This design was run with a modified .lib file in place of the original IHP SG13G2 PDK's. Gate delays, capacitances and power were changed (see the excerpt below), so these are not the results of the original IHP SG13G2. The PDK's .lef, .gds and wire RC files are unchanged.

[src/rtl/mips_mem_pkg.sv]
// -----------------------------------------------------------------------------
// mips_mem_pkg
// Shared definitions for the MEM-stage load/store engine:
//   - MOP_* memory operation codes (MOP_NONE = 0 means "not a memory op")
//   - mem_state_e : engine FSM states
//   - SEL_* byte-lane select constants (bit 3 = byte 0, big-endian lanes)
//   - small op classification helpers
// -----------------------------------------------------------------------------
package mips_mem_pkg;

    localparam logic [3:0] MOP_NONE = 4'd0;
    localparam logic [3:0] MOP_LB   = 4'd1;
    localparam logic [3:0] MOP_LBU  = 4'd2;
    localparam logic [3:0] MOP_LH   = 4'd3;
    localparam logic [3:0] MOP_LHU  = 4'd4;
    localparam logic [3:0] MOP_LW   = 4'd5;
    localparam logic [3:0] MOP_SB   = 4'd6;
    localparam logic [3:0] MOP_SH   = 4'd7;
    localparam logic [3:0] MOP_SW   = 4'd8;
    localparam logic [3:0] MOP_LL   = 4'd9;
    localparam logic [3:0] MOP_SC   = 4'd10;

    typedef enum logic [1:0] {
        IDLE  = 2'd0,
        BUSY  = 2'd1,
        DONE  = 2'd2,
        ABORT = 2'd3
    } mem_state_e;

    localparam logic [3:0] SEL_NONE  = 4'b0000;
    localparam logic [3:0] SEL_BYTE0 = 4'b1000;
    localparam logic [3:0] SEL_HALF0 = 4'b1100;
    localparam logic [3:0] SEL_HALF2 = 4'b0011;
    localparam logic [3:0] SEL_WORD  = 4'b1111;

    // Any op that touches memory (including SC, which may still skip the bus).
    function automatic logic is_mem_op(input logic [3:0] op);
        return (op >= MOP_LB) && (op <= MOP_SC);
    endfunction

    // Ops that write memory; SC counts as a store.
    function automatic logic is_store_op(input logic [3:0] op);
        return (op == MOP_SB) || (op == MOP_SH) || (op == MOP_SW) || (op == MOP_SC);
    endfunction

endpackage

[src/rtl/mem_lane_align.sv]
// -----------------------------------------------------------------------------
// mem_lane_align
// Combinational byte-lane steering for a 32-bit big-endian bus.
// Ports:
//   op_i       in  4   memory op code (MOP_*)
//   addr_lo_i  in  2   address bits [1:0]
//   st_data_i  in  32  store data (rt)
//   ld_data_i  in  32  raw bus read word
//   sel_o      out 4   byte lane select, bit3 = byte 0 (0 when misaligned)
//   st_data_o  out 32  store data replicated across all lanes
//   ld_data_o  out 32  extracted and sign/zero-extended load result
//   misalign_o out 1   address not aligned for the access size
// -----------------------------------------------------------------------------
module mem_lane_align
    import mips_mem_pkg::*;
(
    input  logic [3:0]  op_i,
    input  logic [1:0]  addr_lo_i,
    input  logic [31:0] st_data_i,
    input  logic [31:0] ld_data_i,
    output logic [3:0]  sel_o,
    output logic [31:0] st_data_o,
    output logic [31:0] ld_data_o,
    output logic        misalign_o
);

    logic [7:0]  byte_s;
    logic [15:0] half_s;

    // Pick the addressed byte/halfword out of the read word (byte 0 is MSB).
    always_comb begin
        byte_s = 8'h00;
        case (addr_lo_i)
            2'd0:    byte_s = ld_data_i[31:24];
            2'd1:    byte_s = ld_data_i[23:16];
            2'd2:    byte_s = ld_data_i[15:8];
            2'd3:    byte_s = ld_data_i[7:0];
            default: byte_s = 8'h00;
        endcase
        if (addr_lo_i[1]) begin
            half_s = ld_data_i[15:0];
        end else begin
            half_s = ld_data_i[31:16];
        end
    end

    // Lane select, store replication and alignment check per access size.
    always_comb begin
        sel_o      = SEL_NONE;
        st_data_o  = 32'h0000_0000;
        misalign_o = 1'b0;
        case (op_i)
            MOP_LB, MOP_LBU, MOP_SB: begin
                sel_o     = SEL_BYTE0 >> addr_lo_i;
                st_data_o = {4{st_data_i[7:0]}};
            end
            MOP_LH, MOP_LHU, MOP_SH: begin
                st_data_o = {2{st_data_i[15:0]}};
                if (addr_lo_i[0]) begin
                    misalign_o = 1'b1;
                end else if (addr_lo_i[1]) begin
                    sel_o = SEL_HALF2;
                end else begin
                    sel_o = SEL_HALF0;
                end
            end
            MOP_LW, MOP_SW, MOP_LL, MOP_SC: begin
                st_data_o = st_data_i;
                if (addr_lo_i != 2'b00) begin
                    misalign_o = 1'b1;
                end else begin
                    sel_o = SEL_WORD;
                end
            end
            default: sel_o = SEL_NONE;
        endcase
    end

    // Load result extension.
    always_comb begin
        ld_data_o = 32'h0000_0000;
        case (op_i)
            MOP_LB:         ld_data_o = {{24{byte_s[7]}}, byte_s};
            MOP_LBU:        ld_data_o = {24'h00_0000, byte_s};
            MOP_LH:         ld_data_o = {{16{half_s[15]}}, half_s};
            MOP_LHU:        ld_data_o = {16'h0000, half_s};
            MOP_LW, MOP_LL: ld_data_o = ld_data_i;
            default:        ld_data_o = 32'h0000_0000;
        endcase
    end

endmodule

[src/rtl/mem_access_unit.sv]
// -----------------------------------------------------------------------------
// mem_access_unit
// MEM-stage load/store engine. Runs LB/LBU/LH/LHU/LW/SB/SH/SW/LL/SC over a
// req/ack bus and holds the pipe with stallreq_o until the transfer is done.
// Non-memory ops pass through combinationally with no stall.
// Ports:
//   clk, rst (async, active-low), flush
//   mem_op_i/mem_addr_i/mem_wdata_i   op, effective address, store data
//   wd_i/wreg_i/wdata_i               EX/MEM destination, write enable, ALU result
//   LLbit_i, wb_LLbit_we_i/value_i    committed LLbit and MEM/WB forward
//   bus_req_o/we_o/addr_o/sel_o/wdata_o  registered bus request
//   bus_rdata_i/bus_ack_i             bus response
//   wd_o/wreg_o/wdata_o               to MEM/WB
//   LLbit_we_o/LLbit_value_o          LLbit register update
//   stallreq_o                        stall request
//   excp_adel_o/excp_ades_o           misaligned load / store
// -----------------------------------------------------------------------------
module mem_access_unit
    import mips_mem_pkg::*;
#(
    parameter int AW = 32,
    parameter int DW = 32
) (
    input  logic          clk,
    input  logic          rst,
    input  logic          flush,
    input  logic [3:0]    mem_op_i,
    input  logic [AW-1:0] mem_addr_i,
    input  logic [DW-1:0] mem_wdata_i,
    input  logic [4:0]    wd_i,
    input  logic          wreg_i,
    input  logic [DW-1:0] wdata_i,
    input  logic          LLbit_i,
    input  logic          wb_LLbit_we_i,
    input  logic          wb_LLbit_value_i,
    output logic          bus_req_o,
    output logic          bus_we_o,
    output logic [AW-1:0] bus_addr_o,
    output logic [3:0]    bus_sel_o,
    output logic [DW-1:0] bus_wdata_o,
    input  logic [DW-1:0] bus_rdata_i,
    input  logic          bus_ack_i,
    output logic [4:0]    wd_o,
    output logic          wreg_o,
    output logic [DW-1:0] wdata_o,
    output logic          LLbit_we_o,
    output logic          LLbit_value_o,
    output logic          stallreq_o,
    output logic          excp_adel_o,
    output logic          excp_ades_o
);

    mem_state_e    state_q, state_d;
    logic          bus_req_q, bus_req_d;
    logic          bus_we_q, bus_we_d;
    logic [AW-1:0] bus_addr_q, bus_addr_d;
    logic [3:0]    bus_sel_q, bus_sel_d;
    logic [DW-1:0] bus_wdata_q, bus_wdata_d;
    logic [DW-1:0] rdata_q, rdata_d;
    // Op and low address bits latched at launch so the result is formed from
    // the transaction that actually ran, not from whatever sits on the inputs.
    logic [3:0]    op_q, op_d;
    logic [1:0]    addr_lo_q, addr_lo_d;

    logic          llbit_eff_s;
    logic [3:0]    align_op_s;
    logic [1:0]    align_addr_s;
    logic [3:0]    sel_s;
    logic [DW-1:0] st_rep_s;
    logic [DW-1:0] ld_ext_s;
    logic          misalign_s;

    // A pending LLbit write in MEM/WB is newer than the committed LLbit.
    assign llbit_eff_s = wb_LLbit_we_i ? wb_LLbit_value_i : LLbit_i;

    // In IDLE the lane logic looks at the incoming op; afterwards at the latched one.
    assign align_op_s   = (state_q == IDLE) ? mem_op_i        : op_q;
    assign align_addr_s = (state_q == IDLE) ? mem_addr_i[1:0] : addr_lo_q;

    mem_lane_align u_lane (
        .op_i       (align_op_s),
        .addr_lo_i  (align_addr_s),
        .st_data_i  (mem_wdata_i),
        .ld_data_i  (rdata_q),
        .sel_o      (sel_s),
        .st_data_o  (st_rep_s),
        .ld_data_o  (ld_ext_s),
        .misalign_o (misalign_s)
    );

    assign bus_req_o   = bus_req_q;
    assign bus_we_o    = bus_we_q;
    assign bus_addr_o  = bus_addr_q;
    assign bus_sel_o   = bus_sel_q;
    assign bus_wdata_o = bus_wdata_q;

    // State and bus request registers.
    always_ff @(posedge clk or negedge rst) begin
        if (!rst) begin
            state_q     <= IDLE;
            bus_req_q   <= 1'b0;
            bus_we_q    <= 1'b0;
            bus_addr_q  <= '0;
            bus_sel_q   <= 4'b0000;
            bus_wdata_q <= '0;
            rdata_q     <= '0;
            op_q        <= MOP_NONE;
            addr_lo_q   <= 2'b00;
        end else begin
            state_q     <= state_d;
            bus_req_q   <= bus_req_d;
            bus_we_q    <= bus_we_d;
            bus_addr_q  <= bus_addr_d;
            bus_sel_q   <= bus_sel_d;
            bus_wdata_q <= bus_wdata_d;
            rdata_q     <= rdata_d;
            op_q        <= op_d;
            addr_lo_q   <= addr_lo_d;
        end
    end

    // Next-state, bus launch/retire and pipeline-facing outputs.
    always_comb begin
        state_d       = state_q;
        bus_req_d     = bus_req_q;
        bus_we_d      = bus_we_q;
        bus_addr_d    = bus_addr_q;
        bus_sel_d     = bus_sel_q;
        bus_wdata_d   = bus_wdata_q;
        rdata_d       = rdata_q;
        op_d          = op_q;
        addr_lo_d     = addr_lo_q;
        wd_o          = 5'd0;
        wreg_o        = 1'b0;
        wdata_o       = '0;
        LLbit_we_o    = 1'b0;
        LLbit_value_o = 1'b0;
        stallreq_o    = 1'b0;
        excp_adel_o   = 1'b0;
        excp_ades_o   = 1'b0;

        if (!rst) begin
            // Held in reset: every output stays low.
            state_d = IDLE;
        end else begin
            case (state_q)
                IDLE: begin
                    if (flush) begin
                        state_d = IDLE;
                    end else if (!is_mem_op(mem_op_i)) begin
                        wd_o    = wd_i;
                        wreg_o  = wreg_i;
                        wdata_o = wdata_i;
                    end else if (misalign_s) begin
                        wd_o        = wd_i;
                        excp_ades_o = is_store_op(mem_op_i);
                        excp_adel_o = ~is_store_op(mem_op_i);
                    end else if ((mem_op_i == MOP_SC) && !llbit_eff_s) begin
                        // Failed SC: reports 0 without touching memory.
                        wd_o    = wd_i;
                        wreg_o  = 1'b1;
                        wdata_o = '0;
                    end else begin
                        wd_o        = wd_i;
                        stallreq_o  = 1'b1;
                        state_d     = BUSY;
                        bus_req_d   = 1'b1;
                        bus_we_d    = is_store_op(mem_op_i);
                        bus_addr_d  = {mem_addr_i[AW-1:2], 2'b00};
                        bus_sel_d   = sel_s;
                        bus_wdata_d = st_rep_s;
                        op_d        = mem_op_i;
                        addr_lo_d   = mem_addr_i[1:0];
                    end
                end
                BUSY: begin
                    wd_o       = wd_i;
                    stallreq_o = 1'b1;
                    if (bus_ack_i) begin
                        bus_req_d   = 1'b0;
                        bus_we_d    = 1'b0;
                        bus_addr_d  = '0;
                        bus_sel_d   = 4'b0000;
                        bus_wdata_d = '0;
                        // A flush landing on the ack cycle simply drops the result.
                        if (flush) begin
                            state_d = IDLE;
                        end else begin
                            rdata_d = bus_rdata_i;
                            state_d = DONE;
                        end
                    end else if (flush) begin
                        state_d = ABORT;
                    end else begin
                        state_d = BUSY;
                    end
                end
                DONE: begin
                    state_d = IDLE;
                    if (flush) begin
                        wd_o = 5'd0;
                    end else begin
                        wd_o    = wd_i;
                        wreg_o  = wreg_i;
                        wdata_o = ld_ext_s;
                        if (op_q == MOP_LL) begin
                            LLbit_we_o    = 1'b1;
                            LLbit_value_o = 1'b1;
                        end else if (op_q == MOP_SC) begin
                            wreg_o        = 1'b1;
                            wdata_o       = {{(DW-1){1'b0}}, 1'b1};
                            LLbit_we_o    = 1'b1;
                            LLbit_value_o = 1'b0;
                        end else begin
                            LLbit_we_o = 1'b0;
                        end
                    end
                end
                ABORT: begin
                    // Bus cycle already issued must finish; its data is discarded.
                    stallreq_o = 1'b1;
                    if (bus_ack_i) begin
                        state_d     = IDLE;
                        bus_req_d   = 1'b0;
                        bus_we_d    = 1'b0;
                        bus_addr_d  = '0;
                        bus_sel_d   = 4'b0000;
                        bus_wdata_d = '0;
                    end else begin
                        state_d = ABORT;
                    end
                end
                default: begin
                    state_d   = IDLE;
                    bus_req_d = 1'b0;
                end
            endcase
        end
    end

endmodule

[config.mk]
export PLATFORM = ihp-sg13g2
export DESIGN_NAME = mem_access_unit
export DESIGN_NICKNAME = d
export VERILOG_FILES = /design/src/rtl/mips_mem_pkg.sv /design/src/rtl/mem_lane_align.sv /design/src/rtl/mem_access_unit.sv
export SDC_FILE = /design/constraint.sdc
export NUM_CORES = 1
export LEC_CHECK = 0
export ABC_AREA = 1
export ABC_CLOCK_PERIOD_IN_PS = 3150
export BUFFER_PORTS_ARGS = -buffer_cell sg13g2_buf_2
export CORE_ASPECT_RATIO = 1.4
export CORE_MARGIN = 22
export CORE_UTILIZATION = 40
export DETAILED_ROUTE_END_ITERATION = 6
export LIB_FILES = /design/modified/sg13g2_stdcell_typ_1p20V_25C.lib
export PLACE_DENSITY = 0.65
export SLEW_MARGIN = 20
export SYNTH_ARGS = -nofsm -noshare
export SYNTH_HDL_FRONTEND = slang
export SYNTH_SLANG_ARGS = --single-unit
[constraint.sdc]
create_clock -name clk -period 3.15 [get_ports clk]
set_clock_uncertainty 0.1 [all_clocks]
set_input_delay 0.315 -clock clk [delete_from_list [all_inputs] [get_ports clk]]
set_output_delay 0.315 -clock clk [all_outputs]
set_load 0.005 [all_outputs]
[ihp-sg13g2_excerpts/config.mk]
# Excerpt of ihp-sg13g2/config.mk
# A value set with ?= is a default, which the design's own settings replace.
export DONT_USE_CELLS += \
sg13g2_lgcp_1 \
sg13g2_sighold \
sg13g2_slgcp_1 \
sg13g2_dfrbp_2
export IO_PLACER_V ?= Metal2
export IO_PLACER_H ?= Metal3
export MIN_ROUTING_LAYER    ?= Metal2
export MAX_ROUTING_LAYER    ?= Metal5
[ihp-sg13g2_excerpts/tech.lef]
# Excerpt of ihp-sg13g2/lef/sg13g2_tech.lef
LAYER Metal1
  TYPE ROUTING ;
  DIRECTION HORIZONTAL ;
  PITCH 0.42 ;
  WIDTH 0.16 ;
END Metal1
LAYER Metal2
  TYPE ROUTING ;
  DIRECTION VERTICAL ;
  PITCH 0.48 ;
  WIDTH 0.20 ;
END Metal2
LAYER Metal3
  TYPE ROUTING ;
  DIRECTION HORIZONTAL ;
  PITCH 0.42 ;
  WIDTH 0.20 ;
END Metal3
LAYER Metal4
  TYPE ROUTING ;
  DIRECTION VERTICAL ;
  PITCH 0.48 ;
  WIDTH 0.20 ;
END Metal4
LAYER Metal5
  TYPE ROUTING ;
  DIRECTION HORIZONTAL ;
  PITCH 0.42 ;
  WIDTH 0.20 ;
END Metal5
# Excerpt of ihp-sg13g2/lef/sg13g2_stdcell.lef
SITE CoreSite
  CLASS CORE ;
  SIZE 0.48 BY 3.78 ;
END CoreSite
[ihp-sg13g2_excerpts/setRC.tcl]
# Excerpt of ihp-sg13g2/setRC.tcl
# Resistance in kohm and capacitance in pF, per um of wire. Final timing uses extracted values instead.
set_layer_rc -layer Metal2 -resistance 2.53519E-03 -capacitance 1.69121E-04
set_layer_rc -layer Metal3 -resistance 1.54329E-03 -capacitance 1.82832E-04
set_layer_rc -layer Metal4 -resistance 6.31424E-04 -capacitance 1.66454E-04
set_layer_rc -layer Metal5 -resistance 6.84051E-04 -capacitance 8.57431E-05
set_wire_rc -signal -resistance 2.07259E-03 -capacitance 1.73072E-04
set_wire_rc -clock -resistance 2.48603E-03 -capacitance 1.44812E-04
[ihp-sg13g2_excerpts/modified/cells.lib]
/* modified .lib (not the original values) */
/* An excerpt, not the whole library; the values are the modified ones that the flow read. Cells:
   for some kinds of gate, the type with the most total area after synthesis of run 1. Some cells of
   the worst setup path after layout of run 1 are included. Some of that path's arcs have their
   delay table, with only the index points near the path's slews and loads. The other tables are
   samples, cut to their first index points. Other cells, attributes and tables are omitted. */
/* /design/modified/sg13g2_stdcell_typ_1p20V_25C.lib (modified) */
library (sg13g2_stdcell_typ_1p20V_25C) {
  delay_model : table_lookup;
  capacitive_load_unit (1,pf);
  leakage_power_unit : "1pW";
  time_unit : "1ns";
  voltage_unit : "1V";
  nom_voltage : 1.2;
  power_lut_template (POWER_7x7ds1) {
    variable_1 : input_transition_time;
    variable_2 : total_output_net_capacitance;
  }
  lu_table_template (TIMING_DELAY_7x7ds1) {
    variable_1 : input_net_transition;
    variable_2 : total_output_net_capacitance;
  }
  power_lut_template (passive_POWER_7x1ds1) {
    variable_1 : input_transition_time;
  }
  cell (sg13g2_a21o_1) {
    area : 12.7008;
    cell_leakage_power : 218.448;
    pin (X) {
      direction : "output";
      function : "((A1*A2)+B1)";
    }
    pin (A1) {
      direction : "input";
      capacitance : 0.00331545;
    }
    pin (A2) {
      direction : "input";
      capacitance : 0.00342495;
    }
    pin (B1) {
      direction : "input";
      capacitance : 0.00321059;
    }
  }
  cell (sg13g2_a21oi_1) {
    area : 9.072;
    pin (Y) {
      direction : "output";
      function : "!((A1*A2)+B1)";
      timing () {
        related_pin : "A1";
        timing_sense : negative_unate;
        timing_type : combinational;
        cell_rise (TIMING_DELAY_7x7ds1) {
          index_1 ("0.0186, 0.0966");
          index_2 ("0.001, 0.0234");
          values ( \
            "0.0248624, 0.0947126", \
            "0.0385033, 0.111916" \
          );
        }
      }
    }
    pin (A1) {
      direction : "input";
      capacitance : 0.00367698;
    }
    pin (A2) {
      direction : "input";
      capacitance : 0.00372038;
    }
    pin (B1) {
      direction : "input";
      capacitance : 0.00351151;
    }
  }
  cell (sg13g2_and2_1) {
    area : 9.072;
    cell_leakage_power : 244.946;
    pin (X) {
      direction : "output";
      function : "(A*B)";
      timing () {
        related_pin : "A";
        timing_sense : positive_unate;
        timing_type : combinational;
        cell_rise (TIMING_DELAY_7x7ds1) {
          index_1 ("0.0186, 0.0966");
          index_2 ("0.001, 0.0234, 0.039");
          values ( \
            "0.0543639, 0.110767, 0.146604", \
            "0.0807595, 0.137961, 0.173735" \
          );
        }
      }
    }
    pin (A) {
      direction : "input";
      capacitance : 0.00259341;
    }
    pin (B) {
      direction : "input";
      capacitance : 0.00258684;
    }
  }
  cell (sg13g2_buf_1) {
    area : 7.2576;
    pin (X) {
      direction : "output";
      function : "A";
      timing () {
        related_pin : "A";
        timing_sense : positive_unate;
        timing_type : combinational;
        cell_rise (TIMING_DELAY_7x7ds1) {
          index_1 ("0.0186, 0.0966, 0.174, 0.3294, 0.6408");
          index_2 ("0.0234, 0.039, 0.0648, 0.108");
          values ( \
            "0.0968646, 0.133468, 0.193888, 0.294814", \
            "0.125352, 0.162015, 0.22234, 0.32342", \
            "0.143454, 0.180048, 0.240474, 0.34142", \
            "0.170271, 0.206796, 0.266949, 0.367776", \
            "0.209167, 0.245378, 0.305455, 0.405907" \
          );
        }
      }
    }
    pin (A) {
      direction : "input";
      capacitance : 0.0026029;
    }
  }
  cell (sg13g2_buf_16) {
    area : 45.36;
    cell_leakage_power : 2867.76;
    pin (X) {
      direction : "output";
      function : "A";
    }
    pin (A) {
      direction : "input";
      capacitance : 0.0196074;
    }
  }
  cell (sg13g2_dfrbpq_1) {
    area : 48.9888;
    cell_leakage_power : 1312.03;
    pin (Q) {
      direction : "output";
      function : "IQ";
      timing () {
        related_pin : "CLK";
        timing_sense : non_unate;
        timing_type : rising_edge;
        cell_rise (TIMING_DELAY_7x7ds1) {
          index_1 ("0.0186, 0.0966, 0.174");
          index_2 ("0.001, 0.0234");
          values ( \
            "0.106292, 0.150658", \
            "0.13184, 0.176597", \
            "0.149295, 0.19397" \
          );
        }
      }
    }
    pin (CLK) {
      direction : "input";
      capacitance : 0.00279738;
      internal_power () {
        rise_power (passive_POWER_7x1ds1) {
          index_1 ("0.0186, 0.0966, 0.174");
          values ( \
            "0.00872697, 0.0084218, 0.00844265" \
          );
        }
      }
    }
    pin (D) {
      direction : "input";
      capacitance : 0.00143382;
    }
    pin (RESET_B) {
      direction : "input";
      capacitance : 0.00513753;
    }
    ff (IQ,IQN) {
      clear : "RESET_B'";
      clocked_on : "CLK";
      next_state : "D";
    }
  }
  cell (sg13g2_inv_1) {
    area : 5.4432;
    cell_leakage_power : 147.427;
    pin (Y) {
      direction : "output";
      function : "!(A)";
      timing () {
        related_pin : "A";
        timing_sense : negative_unate;
        timing_type : combinational;
        cell_fall (TIMING_DELAY_7x7ds1) {
          index_1 ("0.0186, 0.0966");
          index_2 ("0.001, 0.0234");
          values ( \
            "0.0145152, 0.0526682", \
            "0.0289695, 0.0860305" \
          );
        }
      }
    }
    pin (A) {
      direction : "input";
      capacitance : 0.0031542;
    }
  }
  cell (sg13g2_mux2_1) {
    area : 18.144;
    cell_leakage_power : 596.14;
    pin (X) {
      direction : "output";
      function : "(!S*A0)+(S*A1)";
      timing () {
        related_pin : "A0";
        timing_sense : positive_unate;
        timing_type : combinational;
        cell_rise (TIMING_DELAY_7x7ds1) {
          index_1 ("0.0186, 0.0966, 0.174");
          index_2 ("0.001, 0.0234");
          values ( \
            "0.0544337, 0.103091", \
            "0.0789026, 0.127789", \
            "0.0955535, 0.145055" \
          );
        }
      }
      internal_power () {
        related_pin : "S";
        rise_power (POWER_7x7ds1) {
          index_1 ("0.0186, 0.0966, 0.174");
          index_2 ("0.001, 0.0234, 0.039");
          values ( \
            "0.0109829, 0.0114434, 0.0114767", \
            "0.0108724, 0.0113095, 0.0113802", \
            "0.0108346, 0.0111861, 0.0112607" \
          );
        }
      }
    }
    pin (A0) {
      direction : "input";
      capacitance : 0.00397619;
    }
    pin (A1) {
      direction : "input";
      capacitance : 0.00412499;
    }
    pin (S) {
      direction : "input";
      capacitance : 0.00722194;
    }
  }
  cell (sg13g2_nand2_1) {
    area : 7.2576;
    cell_leakage_power : 103.994;
    pin (Y) {
      direction : "output";
      function : "!(A*B)";
      internal_power () {
        related_pin : "B";
        rise_power (POWER_7x7ds1) {
          index_1 ("0.0186, 0.0966, 0.174");
          index_2 ("0.001, 0.0234, 0.039");
          values ( \
            "0.00234014, 0.00251714, 0.00248753", \
            "0.00215713, 0.00235383, 0.00236007", \
            "0.0022967, 0.00227985, 0.00232437" \
          );
        }
      }
    }
    pin (A) {
      direction : "input";
      capacitance : 0.00331882;
    }
    pin (B) {
      direction : "input";
      capacitance : 0.00342484;
    }
  }
  cell (sg13g2_nand2_2) {
    area : 10.8864;
    pin (Y) {
      direction : "output";
      function : "!(A*B)";
      timing () {
        related_pin : "A";
        timing_sense : negative_unate;
        timing_type : combinational;
        cell_rise (TIMING_DELAY_7x7ds1) {
          index_1 ("0.0186, 0.0966, 0.174");
          index_2 ("0.001, 0.0468");
          values ( \
            "0.011858, 0.050282", \
            "0.0226037, 0.0750242", \
            "0.0277958, 0.0945185" \
          );
        }
      }
    }
    pin (A) {
      direction : "input";
      capacitance : 0.00643036;
    }
    pin (B) {
      direction : "input";
      capacitance : 0.0065701;
    }
  }
  cell (sg13g2_nor2_1) {
    area : 7.2576;
    pin (Y) {
      direction : "output";
      function : "!(A+B)";
      timing () {
        related_pin : "B";
        timing_sense : negative_unate;
        timing_type : combinational;
        cell_fall (TIMING_DELAY_7x7ds1) {
          index_1 ("0.174, 0.3294");
          index_2 ("0.001, 0.0234");
          values ( \
            "0.038726, 0.109451", \
            "0.0488971, 0.145947" \
          );
        }
      }
    }
    pin (A) {
      direction : "input";
      capacitance : 0.00322312;
    }
    pin (B) {
      direction : "input";
      capacitance : 0.0030942;
    }
  }
  cell (sg13g2_nor2b_2) {
    area : 12.7008;
    cell_leakage_power : 275.979;
    pin (Y) {
      direction : "output";
      function : "!(A+!B_N)";
    }
    pin (A) {
      direction : "input";
      capacitance : 0.00601195;
    }
    pin (B_N) {
      direction : "input";
      capacitance : 0.0028413;
    }
  }
  cell (sg13g2_o21ai_1) {
    area : 9.072;
    cell_leakage_power : 226.686;
    pin (Y) {
      direction : "output";
      function : "!((A1+A2)*B1)";
      timing () {
        related_pin : "A1";
        timing_sense : negative_unate;
        timing_type : combinational;
        cell_rise (TIMING_DELAY_7x7ds1) {
          index_1 ("0.0186, 0.0966");
          index_2 ("0.001, 0.0234, 0.039");
          values ( \
            "0.0614942, 0.205737, 0.304505", \
            "0.0877204, 0.235549, 0.334578" \
          );
        }
      }
    }
    pin (A1) {
      direction : "input";
      capacitance : 0.00343898;
    }
    pin (A2) {
      direction : "input";
      capacitance : 0.00340741;
    }
    pin (B1) {
      direction : "input";
      capacitance : 0.00327382;
    }
  }
  cell (sg13g2_tielo) {
    area : 7.2576;
    cell_leakage_power : 119.745;
    pin (L_LO) {
      direction : "output";
      function : "0";
    }
  }
}
(results with the modified .lib)
# --- After elaboration in Yosys (flattened, before gate mapping) ---
# Index checks and enable logic that the tools add are counted.
op_classes:
  addsub: 0
  n_mul: 0
  n_div: 0
  n_lt_le_gt_ge: 2
  eq_ne: 30
  shift: 1
  mux: 96
  bitwise: 4
  n_reduce_logical: 20
ops:
  columns: ["operator", "n"]
  rows:
  - ["$mux W32", 15]
  - ["$pmux W32 S2", 3]
  - ["$pmux W32 S5", 1]
  - ["$pmux W32 S3", 1]
  - ["$mux W1", 44]
  - ["$mux W4", 9]
  - ["$pmux W8 S4", 1]
  - ["$eq A4 B4 Y1 const B", 7]
  - ["$eq A4 B3 Y1 const B", 6]
  - ["$mux W2", 10]
  - ["$mux W16", 1]
  - ["$pmux W4 S3", 1]
  - ["$mux W5", 2]
  - ["$pmux W1 S2", 5]
  - ["$pmux W5 S2", 1]
  - ["$eq A2 B2 Y1 const B", 4]
  - ["$eq A4 B2 Y1 const B", 2]
  - ["$ne A4 B4 Y1 const B", 2]
  - ["$pmux W2 S4", 1]
  - ["$pmux W4 S2", 1]
  - ["$reduce_and A7 Y1", 1]
  - ["$ne A2 B2 Y1 const B", 3]
  - ["$reduce_and A6 Y1", 1]
  - ["$reduce_or A2 Y1", 3]
  - ["other kinds (17)", 28]
word_totals:
  ff_bits: 110
  latch_bits: 0
  ram_bits: 0
  rom_bits: 0
  inputBits: 145
  out_inout_bits: 113
  word_cells: 162
  n_memories: 0

# --- Longest topological paths before layout ---
# Gate-level depths: netlist of run 1.
depth:
  word_depth: 10
  depth_mapped: 16
  depth_no_buf: 15

# --- Hierarchy ---
# Synthesis of run 1 repeated with hierarchy kept, for this count alone.
hier_totals:
  cells_unflattened: 928
  area_unflattened_um2: 12577.1
by_module_without_submodules:
  columns: ["module", "n_inst", "cells_each", "area_each_um2", "seq_area_each_um2"]
  rows:
  - ["mem_access_unit", 1, 653, 10220.5, 5290.8]
  - ["mem_lane_align", 1, 275, 2356.6, 0.0]

# --- Least setup slack after synthesis of run 1 ---
# Ideal clock, no wire load.
synth_timing:
  path_type: "input to output"
  start: "input port mem_addr_i[1]"
  end: "output port stallreq_o"
  arrival_ns: 0.914
  required_ns: 2.735
  path_slack_ns: 1.821
  path_stages: 11
  path_buffers: 2
  path_cell_list: "nand2b_2 nand2_2 buf_8 inv_8 nor2_2 nand2b_1 nand3_1 nor2_2 inv_8 buf_8 nand2_1"
synth_between:
  elab_chain_len: 9
synth_lines:
  columns: ["element", "line_no", "source"]
  rows:
  - ["start, declared", "mem_access_unit.sv:28", "input logic [AW-1:0] mem_addr_i,"]
  - ["$mux W2", "mem_access_unit.sv:78", "assign align_addr_s = (state_q == IDLE) ? mem_addr_i[1:0] : addr_lo_q;"]
  - ["$reduce_bool A2 Y1", "mem_lane_align.sv:69", "if (addr_lo_i != 2'b00) begin"]
  - ["$mux W1", "mem_lane_align.sv:69", null]
  - ["$pmux W1 S2", "mem_lane_align.sv:52", "case (op_i)"]
  - ["$mux W1", "mem_access_unit.sv:154", "end else if (misalign_s) begin"]
  - ["$mux W1", "mem_access_unit.sv:150", "end else if (!is_mem_op(mem_op_i)) begin"]
  - ["$mux W1", "mem_access_unit.sv:148", "if (flush) begin"]
  - ["$pmux W1 S2", "mem_access_unit.sv:146", "case (state_q)"]
  - ["$mux W1", "mem_access_unit.sv:142", "if (!rst) begin"]
  - ["end, declared", "mem_access_unit.sv:48", "output logic stallreq_o,"]
# Every way passes these cells.

# --- Final worst setup path of run 1 ---
layout_timing:
  start: "register state_q[0]"
  end: "output port wdata_o[8]"
layout_between:
  elab_chain_len: 10
  word_cells_on_any_way: 23
  classes_between: "10 x eq/ne; 10 x mux; 3 x reduce/logical"
layout_lines:
  columns: ["element", "line_no", "source"]
  rows:
  - ["start, declared", "mem_access_unit.sv:53", "mem_state_e state_q, state_d;"]
  - ["start signal, assigned", "mem_access_unit.sv:110", "state_q <= state_d;"]
  - ["$logic_not A2 Y1", "mem_access_unit.sv:77, mem_access_unit.sv:78, mem_access_unit.sv:146", null]
  - ["$mux W2 / $mux W4 (equally long branches)", "mem_access_unit.sv:78, mem_access_unit.sv:77", null]
  - ["$eq A2 B2 Y1, or another cell as far along", "mem_lane_align.sv:33", "case (addr_lo_i)"]
  - ["$pmux W8 S4 / $reduce_or A2 Y1 (equally long branches)", "mem_lane_align.sv:33, mem_lane_align.sv:82", null]
  - ["$pmux W32 S5", "mem_lane_align.sv:82", "case (op_i)"]
  - ["$mux W32", "mem_access_unit.sv:209", "end else if (op_q == MOP_SC) begin"]
  - ["$mux W32", "mem_access_unit.sv:206", "if (op_q == MOP_LL) begin"]
  - ["$mux W32", "mem_access_unit.sv:200", "if (flush) begin"]
  - ["$pmux W32 S2 *", "mem_access_unit.sv:146", null]
  - ["$mux W32 *", "mem_access_unit.sv:142", null]
  - ["end, declared", "mem_access_unit.sv:45", "output logic [DW-1:0] wdata_o,"]
# Mark *: on every way between the ends. The rest lies on a longest branch, timed or not.

# --- The excerpt's cells in the synthesized netlist of run 1 ---
synth_cell_usage:
  columns: ["cell", "n", "area_um2"]
  rows:
  - ["dfrbpq_1", 108, 5290.8]
  - ["nand2_1", 193, 1400.7]
  - ["mux2_1", 39, 707.6]
  - ["a21o_1", 51, 647.7]
  - ["nor2b_2", 37, 469.9]
  - ["a21oi_1", 49, 444.5]
  - ["buf_16", 5, 226.8]
  - ["o21ai_1", 25, 226.8]
  - ["inv_1", 39, 212.3]
  - ["nor2_1", 25, 181.4]
  - ["buf_1", 19, 137.9]
  - ["nand2_2", 6, 65.3]
  - ["and2_1", 1, 9.1]
  - ["tielo", 1, 7.3]
  - ["other types (17)", 148, 1576.1]
  - ["total", 746, 11604.3]

# --- Worst setup path after layout of run 1, arc by arc ---
# Extracted parasitics: loads include the wires, and delays are computed at the effective capacitance, not at the whole load.
layout_path_start:
  path_type: "register to output"
  launch_clk_at_ns: 0.2569
layout_arcs:
  columns: ["cell", "pins", "edge_in_out", "input_wire_delay_ns", "in_slew_ns", "fanout", "output_load_pF", "cell_delay_ns"]
  rows:
  - ["dfrbpq_1", "CLK->Q", "rise->rise", 0.0000, 0.0239, 4, 0.0229, 0.1512]
  - ["inv_1", "A->Y", "rise->fall", 0.0003, 0.0676, 2, 0.0111, 0.0460]
  - ["nand2_2", "A->Y", "fall->rise", 0.0001, 0.0353, 7, 0.0309, 0.0410]
  - ["nand2_1", "A->Y", "rise->fall", 0.0002, 0.0431, 1, 0.0080, 0.0396]
  - ["nand2_2", "A->Y", "fall->rise", 0.0001, 0.0342, 4, 0.0379, 0.0469]
  - ["buf_1", "A->X", "rise->rise", 0.0003, 0.0516, 8, 0.0523, 0.1757]
  - ["buf_1", "A->X", "rise->rise", 0.0016, 0.1828, 8, 0.0534, 0.2148]
  - ["nor2_1", "B->Y", "rise->fall", 0.0002, 0.1864, 1, 0.0034, 0.0474]
  - ["nand2b_1", "A_N->Y", "fall->fall", 0.0000, 0.0331, 2, 0.0082, 0.0578]
  - ["a21oi_1", "A2->Y", "fall->rise", 0.0000, 0.0349, 2, 0.0084, 0.0555]
  - ["nand2b_1", "B->Y", "rise->fall", 0.0000, 0.0495, 5, 0.0210, 0.0785]
  - ["buf_1", "A->X", "fall->fall", 0.0003, 0.0766, 6, 0.0247, 0.1142]
  - ["buf_1", "A->X", "fall->fall", 0.0004, 0.0697, 8, 0.0329, 0.1272]
  - ["nand3_1", "A->Y", "fall->rise", 0.0001, 0.0904, 1, 0.0054, 0.0367]
  - ["nand2_1", "A->Y", "rise->fall", 0.0000, 0.0280, 1, 0.0055, 0.0302]
  - ["a21oi_1", "A1->Y", "fall->rise", 0.0001, 0.0275, 1, 0.0051, 0.0393]
  - ["buf_2", "A->X", "rise->rise", 0.0000, 0.0415, 1, 0.0099, 0.0678]
layout_capture:
  arrival_ns: 1.6306
  required_ns: 2.7350
  path_slack_ns: 1.1044

(results with the modified .lib)
==> results of run 1 <==
-- area by class of cell --
type,instances,area (µm²)
clock buffers,21,786
repair buffers,328,2840
multi-input cells,545,5350
tie cells,2,14.5
fillers,1710,14200
inverters,46,285
flip-flops and latches,108,5290
-- flip-flops by register name (all words and copies together), names as in the netlist, 2 cells and up --
name and flops:
bus_addr_o 30, rdata_q 32, addr_lo_q 2, bus_wdata_o 32, bus_sel_o 4, op_q 4
state_q 2
-- cell families (layout without fill, tap and decap cells) --
| family | Yosys count | count (layout) | synth area share [%] |
|---|---|---|---|
| AO/OA/AOI/OAI | 143 | 143 | 13.1 |
| flip-flops | 108 | 108 | 45.6 |
| AND/OR/NAND/NOR | 363 | 363 | 26.9 |
| buffers and inverters | 92 | 395 | 8.29 |
| multiplexers | 39 | 39 | 6.10 |
| other | 1 | 2 | 0.0625 |
-- final timing paths --
| path | from | endpoint | slack [ns] |
|---|---|---|---|
| max | state_q[0] | wdata_o[8] | 1.10 |
| min | bus_rdata_i[31] | rdata_q[31] | 0.08 |
| max reg2reg | state_q[1] | bus_addr_o[29] | 1.21 |
| min reg2reg | bus_wdata_o[0] | bus_wdata_o[0] | 0.08 |
| max in group asynchronous | rst | rdata_q[25] | 1.81 |
| min in group asynchronous | rst | bus_addr_o[28] | 0.14 |
-- critical path, delay by kind of cell (launching register included) --
family / cells / cell delay, ns
buffers and inverters: 6 / 0.75
DFF: 1 / 0.15
and+or+nand+nor: 8 / 0.39
AOI/OAI and AO/OA: 2 / 0.10
-- power breakdown --
part / internal, mW / switching (mW) / total (mW)
Combinational: 0.596 / 0.547 / 1.14
Sequential: 2.00 / 0.215 / 2.21
Clock: 0.658 / 0.417 / 1.08
Total: 3.25 / 1.18 / 4.43
-- routing by layer --
metal   GRT usage (%)  up-vias  routed length [µm]
Metal1              -     3137                   -
Metal4         0.0673        0                 690
Metal3           14.2      103               14200
Metal2           22.1     2731               16100
Metal5              0        -                   0
-- metrics by stage --
| step | hold WS [ns] | worst slack, ns |
|---|---|---|
| finish | 0.0818 | 1.10 |
| global route | 0.0650 | 0.910 |
| CTS | 0.0657 | 1.08 |
| detailed placement | 0.0806 | 1.21 |
| global placement | 0.0798 | 1.23 |
| floorplan | 0.0739 | 1.82 |
-- layout by cell type, fill, tap and decap left out --
master,n
nor4_1,1
buf_2,259
nand3b_1,10
nand2b_2,1
a21oi_2,1
a22oi_1,17
inv_2,5
nand2_2,6
mux2_1,39
inv_1,39
nor2_1,25
nand3_1,42
dfrbpq_1,108
nand2b_1,12
tielo,2
nor2b_1,16
nor2b_2,37
buf_16,16
buf_1,73
nand2_1,193
nand4_1,2
nor2_2,12
buf_8,1
o21ai_1,25
and2_1,1
nor3_2,1
a21o_1,51
nor3_1,4
inv_8,2
a21oi_1,49
==> metrics.cfg, run 1 <==
[status]
status = finished, violations left
violations = fanout limit

[synth]
synth_area_per_cell_um2 = 15.6
yosysSeqAreaShare_pct = 45.6
synth-warning-count = 1
synthFlopType = dfrbpq_1
synthTopCellsByArea = dfrbpq_1, nand2_1, mux2_1
syn_area_mm2 = 0.0116
synth.largest_area_cell = dfrbpq_1
synth_top_area_share_pct = 45.6
ys_ff_latch = 108
ys_types = 31
synth_common_cells = nand2_1, dfrbpq_1, a21o_1
yosysMostFrequentCell = nand2_1
synthCells = 746

[critical_path]
endpoint_kind = output port
slowest_delay_ns = 0.21
path_class = reg -> out
cp_common_cell = buf_1
cp.arrival_ns = 1.63
crit_chain = inv_1 > nand2_2 > nand2_1 > nand2_2 > buf_1 > buf_1 > nor2_1 > nand2b_1 > a21oi_1 > nand2b_1 > buf_1 > buf_1 > nand3_1 > nand2_1 > a21oi_1 > buf_2
startpoint_type = flip-flop
required_ns = 2.73
crit_path_top_delay_cell = buf_1
cp_max_fo = 8
ff2ff_path_depth = 18

[floorplan]
taps = 0
core_region_area_mm2 = 0.0288
io_pins = 258
die_h_um = 246
start_util_pct = 40.4
rows = 53
fp.dieArea_mm2 = 0.0461
die_x_um = 188

[global_route]
grt_usage_pct = 8.86
grt_first_pass_wirelength_um = 45500
grt_max_degree = 17
antenna_found_initial = 0
grt_pass1_vias = 6192
overflow = 0

[cells_and_area]
stdcell_count = 1050
utilization_pct = 50.7
area_growth_pct = 25.5
antenna_cells = 0
drive_above_1_share_pct = 32.5
fin_nets = 1193
final_area_mm2 = 0.0146

[routing]
firstDrtPassIters = 4
drc = 0
wl_per_cell_um = 29.5
routed_via_density = 5.69
routed_wl_um = 31000
ant_nets = 0
vias = 5971
drt-initial-drc-count = 298

[power]
p_leak_nw = 2000
totalPowerFinal_mw = 4.43
p_per_area_mw_per_mm2 = 304
irDropWorstVdd_mv = 13.9

[sta]
fmax_ghz = 0.489
tns_ns = 0
rsz0062_at_grt = no
fin_crit_sh_pct = 64.9
tightestPinTransition_ns = 0.318
period_needed_ns = 2.05
setup-violations-final = 0
slew_violations = 0
finalHoldViolCount = 0
maxSlewHeadroom_pct = 87.3
drv_fanout = 1

[clock_network]
cts_hold_buf = 0
cts_tree = done
clk_latency_ns = 0.26
cts_setup_buffers = 0
cts_made_buffers = 17
clk_pin_slew_ns = 0.03
root_buffer = buf_8
cts_max_level = 4
clkSinkCount = 108
ctsResizeCount = 0
clockBufferDepth = 2

[placement]
placed_area_mm2 = 0.0138
place_congestion = 0.601
portBuffers = 255
dp.final_hpwl_um = 26200
dp.cells = 1029

[worst_hold_path]
hold_path_class = in -> reg
hold_path_depth = 3

[job]
cap_violations = 0

No activity file was read; power rests on OpenSTA's default activity.
==> inputs of run 2 (changes only) <==
--- a/config.mk
+++ b/config.mk
@@ -5,15 +5,15 @@
 export SDC_FILE = /design/constraint.sdc
 export NUM_CORES = 1
 export LEC_CHECK = 0
-export ABC_AREA = 1
-export ABC_CLOCK_PERIOD_IN_PS = 3150
+export ABC_AREA = 0
+export ABC_CLOCK_PERIOD_IN_PS = 1860
 export BUFFER_PORTS_ARGS = -buffer_cell sg13g2_buf_2
 export CORE_ASPECT_RATIO = 1.4
 export CORE_MARGIN = 22
 export CORE_UTILIZATION = 40
 export DETAILED_ROUTE_END_ITERATION = 6
 export LIB_FILES = /design/modified/sg13g2_stdcell_typ_1p20V_25C.lib
-export PLACE_DENSITY = 0.65
+export PLACE_DENSITY = 0.68
 export SLEW_MARGIN = 20
 export SYNTH_ARGS = -nofsm -noshare
 export SYNTH_HDL_FRONTEND = slang
==> constraint.sdc (replaced) <==
create_clock -name clk -period 1.86 [get_ports clk]
set_clock_uncertainty 0.1 [all_clocks]
set_input_delay 0.186 -clock clk [delete_from_list [all_inputs] [get_ports clk]]
set_output_delay 0.186 -clock clk [all_outputs]
set_load 0.005 [all_outputs]
(results with the modified .lib)
==> run 2 against run 1 <==
Effect of this change: the flow still finishes with violations (fanout limit); register-to-register slack got worse by 0.90 ns; first-iteration DRC count increased by 62%; hold slack got worse by 0.048 ns; final area rose by 12%; total power rose by 76%; routed wire length increased by 14%; combinational power rose by 85%; count of clock-buffer cells in the layout unchanged; largest cell class unchanged.
==> metrics.cfg, run 2 <==
[status]
status = finished, violations left
violations = fanout limit

[power]
clkPwrFrac_pct = 23.6
switching_share_pct = 28.5
seqPwrFrac_pct = 49.4
p_switching_mw = 2.23
p_comb_share_pct = 27.0
irDropWorstVdd_mv = 8.15
p_leak_nw = 1880
internal_power_mw = 5.58
p_per_area_mw_per_mm2 = 479

[clock_network]
clk_latency_ns = 0.27
root_buffer = buf_8
clk_pin_slew_ns = 0.03
cts_max_level = 4
clkSinkCount = 108
clockBufferDepth = 2
cts_made_buffers = 17
cts_tree = done

[routing]
wl_per_cell_um = 30.9
routed_wl_um = 35400
routed_via_density = 5.97
vias = 6839
ant_nets = 0
drt-initial-drc-count = 482
firstDrtPassIters = 5
drc = 0

[global_route]
grtUsagemetal2_pct = 24.3
overflow = 0
grt_pass1_vias = 7063
grt_max_degree = 17
antenna_found_initial = 0
metal3_usage_pct = 16.6
grt_first_pass_wirelength_um = 52600
grt_usage_pct = 10.1
grt_util_metal4_pct = 0.529
top_usage_layer = Metal2

[sta]
period_needed_ns = 1.76
fin_hold_ws_ns = 0.0337
setup-violations-final = 0
fin_crit_sh_pct = 94.4
rsz0062_at_grt = no
drv_fanout = 1
fmax_ghz = 0.570
slew_violations = 0
finalHoldViolCount = 0
tightestPinTransition_ns = 0.354
tns_ns = 0
maxSlewHeadroom_pct = 85.9

[floorplan]
start_util_pct = 40.4
die_h_um = 246
die_x_um = 188
core_region_area_mm2 = 0.0288
rows = 53
fp.dieArea_mm2 = 0.0462
io_pins = 258
taps = 0

[synth]
synthCells = 750
synth.largest_area_cell = dfrbpq_1
synth_area_per_cell_um2 = 15.5
ys_ff_latch = 108
synth_top_area_share_pct = 45.6
yosysMostFrequentCell = nand2_1
synthTopCellsByArea = dfrbpq_1, mux2_1, nand2_1
syn_area_mm2 = 0.0116
yosysSeqAreaShare_pct = 45.6
ys_types = 31
synth_common_cells = nand2_1, dfrbpq_1, o21ai_1
synthFlopType = dfrbpq_1
synth-warning-count = 1

[critical_path]
cp.arrival_ns = 1.47
endpoint_kind = output port
required_ns = 1.57
r2r_setup_slack_ns = 0.31
crit_chain = or2_1 > buf_2 > buf_1 > mux2_1 > o21ai_1 > buf_2 > a22oi_1 > o21ai_1 > buf_2
ff2ff_path_depth = 10
path_class = reg -> out
cp_num_buf_inv = 4
cp_common_cell = buf_2
path_delay_family = buffers and inverters
reg2reg_from = state_q[0]
startpoint_type = flip-flop
crit_path_top_delay_cell = mux2_1
cp_max_fo = 8
r2r-end = bus_addr_o[17]
slowest_delay_ns = 0.18

[cells_and_area]
antenna_cells = 0
stdcell_count = 1146
area_growth_pct = 40.5
drive_above_1_share_pct = 25.2
utilization_pct = 56.7
mostFrequentLayoutCells = buf_2, nand2_1, dfrbpq_1
mostFrequentLayoutCell = buf_2
multi_input_area_mm2 = 0.00533
fill_cells = 1546
fin_nets = 1289
regArea_mm2 = 0.00529

[worst_hold_path]
hold_path_depth = 4
hold_path.startpoint = flush
hold_path_end = state_q[1]
hold_path_class = in -> reg

[placement]
dp.final_hpwl_um = 27600
place_congestion = 0.632
dp.cells = 1024
portBuffers = 255

[job]
cap_violations = 0

-- run 2: cell count changes after synthesis, sizes merged, moves of 26 or more --
| cell | change |
|---|---|
| nand3 | -26 |
| o21ai | +69 |
| and2 | +27 |
| a22oi | +38 |
| nor2b | -47 |
| nand2 | -80 |
-- run 2: cell type report --
cell class              count  area share, %
multi-input cells         523           32.7
flip-flops and latches    108           32.4
repair buffers            444           28.4
clock buffers              21           4.82
inverters                  48           1.60
tie cells                   2         0.0890
-- run 2: cells by family (layout without fill, tap and decap cells) --
group	after synthesis	after routing	synth area share (%)
and+or+nand+nor	235	235	16.7
AOI/OAI and AO/OA	228	228	19.9
buffers and inverters	118	513	8.43
DFF	108	108	45.6
muxes	53	53	8.46
xor gates and xnor gates	7	7	0.876
other	1	2	0.0625
-- run 2: timing repair --
item,4_1_cts,5_1_grt
hold buffers,98,0
setup buffers,0,3
endpoints found under the setup margin,0,32
resized for setup,0,2
endpoints found under the hold margin,98,0
-- run 2: worst max path at each step --
stage | from | end | slack (ns) | cells past startpoint
2_1_floorplan | state_q[0] | wdata_o[21] | 0.62 | 11
3_3_place_gp | mem_op_i[2] | wdata_o[31] | 0.30 | 10
3_5_place_dp | mem_op_i[2] | wdata_o[31] | 0.27 | 10
4_1_cts | mem_op_i[1] | wdata_o[1] | 0.01 | 10
5_1_grt | state_q[0] | wdata_o[15] | 0.02 | 9
6_report | state_q[0] | wdata_o[15] | 0.10 | 9
-- run 2: power by group through the flow --
stage          registers (mW)  clock network (mW)  logic [mW]
3_3_place_gp             3.86                   0        1.95
3_5_place_dp             3.87                   0        1.98
2_1_floorplan            3.69                   0        1.23
6_report                 3.86                1.85        2.11
4_1_cts                  3.86                1.88        2.10
5_1_grt                  3.93                1.95        2.31
-- run 2: per-stage QoR --
step                total power, mW  cell area, µm²  setup WS, ns
floorplan                      4.91           11600         0.621
global placement               5.81           13900         0.300
detailed placement             5.85           13900         0.267
CTS                            7.83           16300        0.0103
global route                   8.19           16300        0.0176
finish                         7.82           16300         0.105
-- run 2: worst register-to-register path: cells and delay by family, from the launching register on --
kind,cells,stage delay (ns)
and+or+nand+nor,4,0.43
DFF,1,0.16
buffers and inverters,4,0.53
AOI/OAI and AO/OA,2,0.24
-- run 2: per-layer routing --
| metal | wire, µm | vias up | share of wire, % |
|---|---|---|---|
| Metal1 | - | 3447 | - |
| Metal3 | 16700 | 196 | 47 |
| Metal2 | 17500 | 3189 | 49 |
| Metal5 | 24 | - | 0.068 |
| Metal4 | 1200 | 7 | 3.4 |
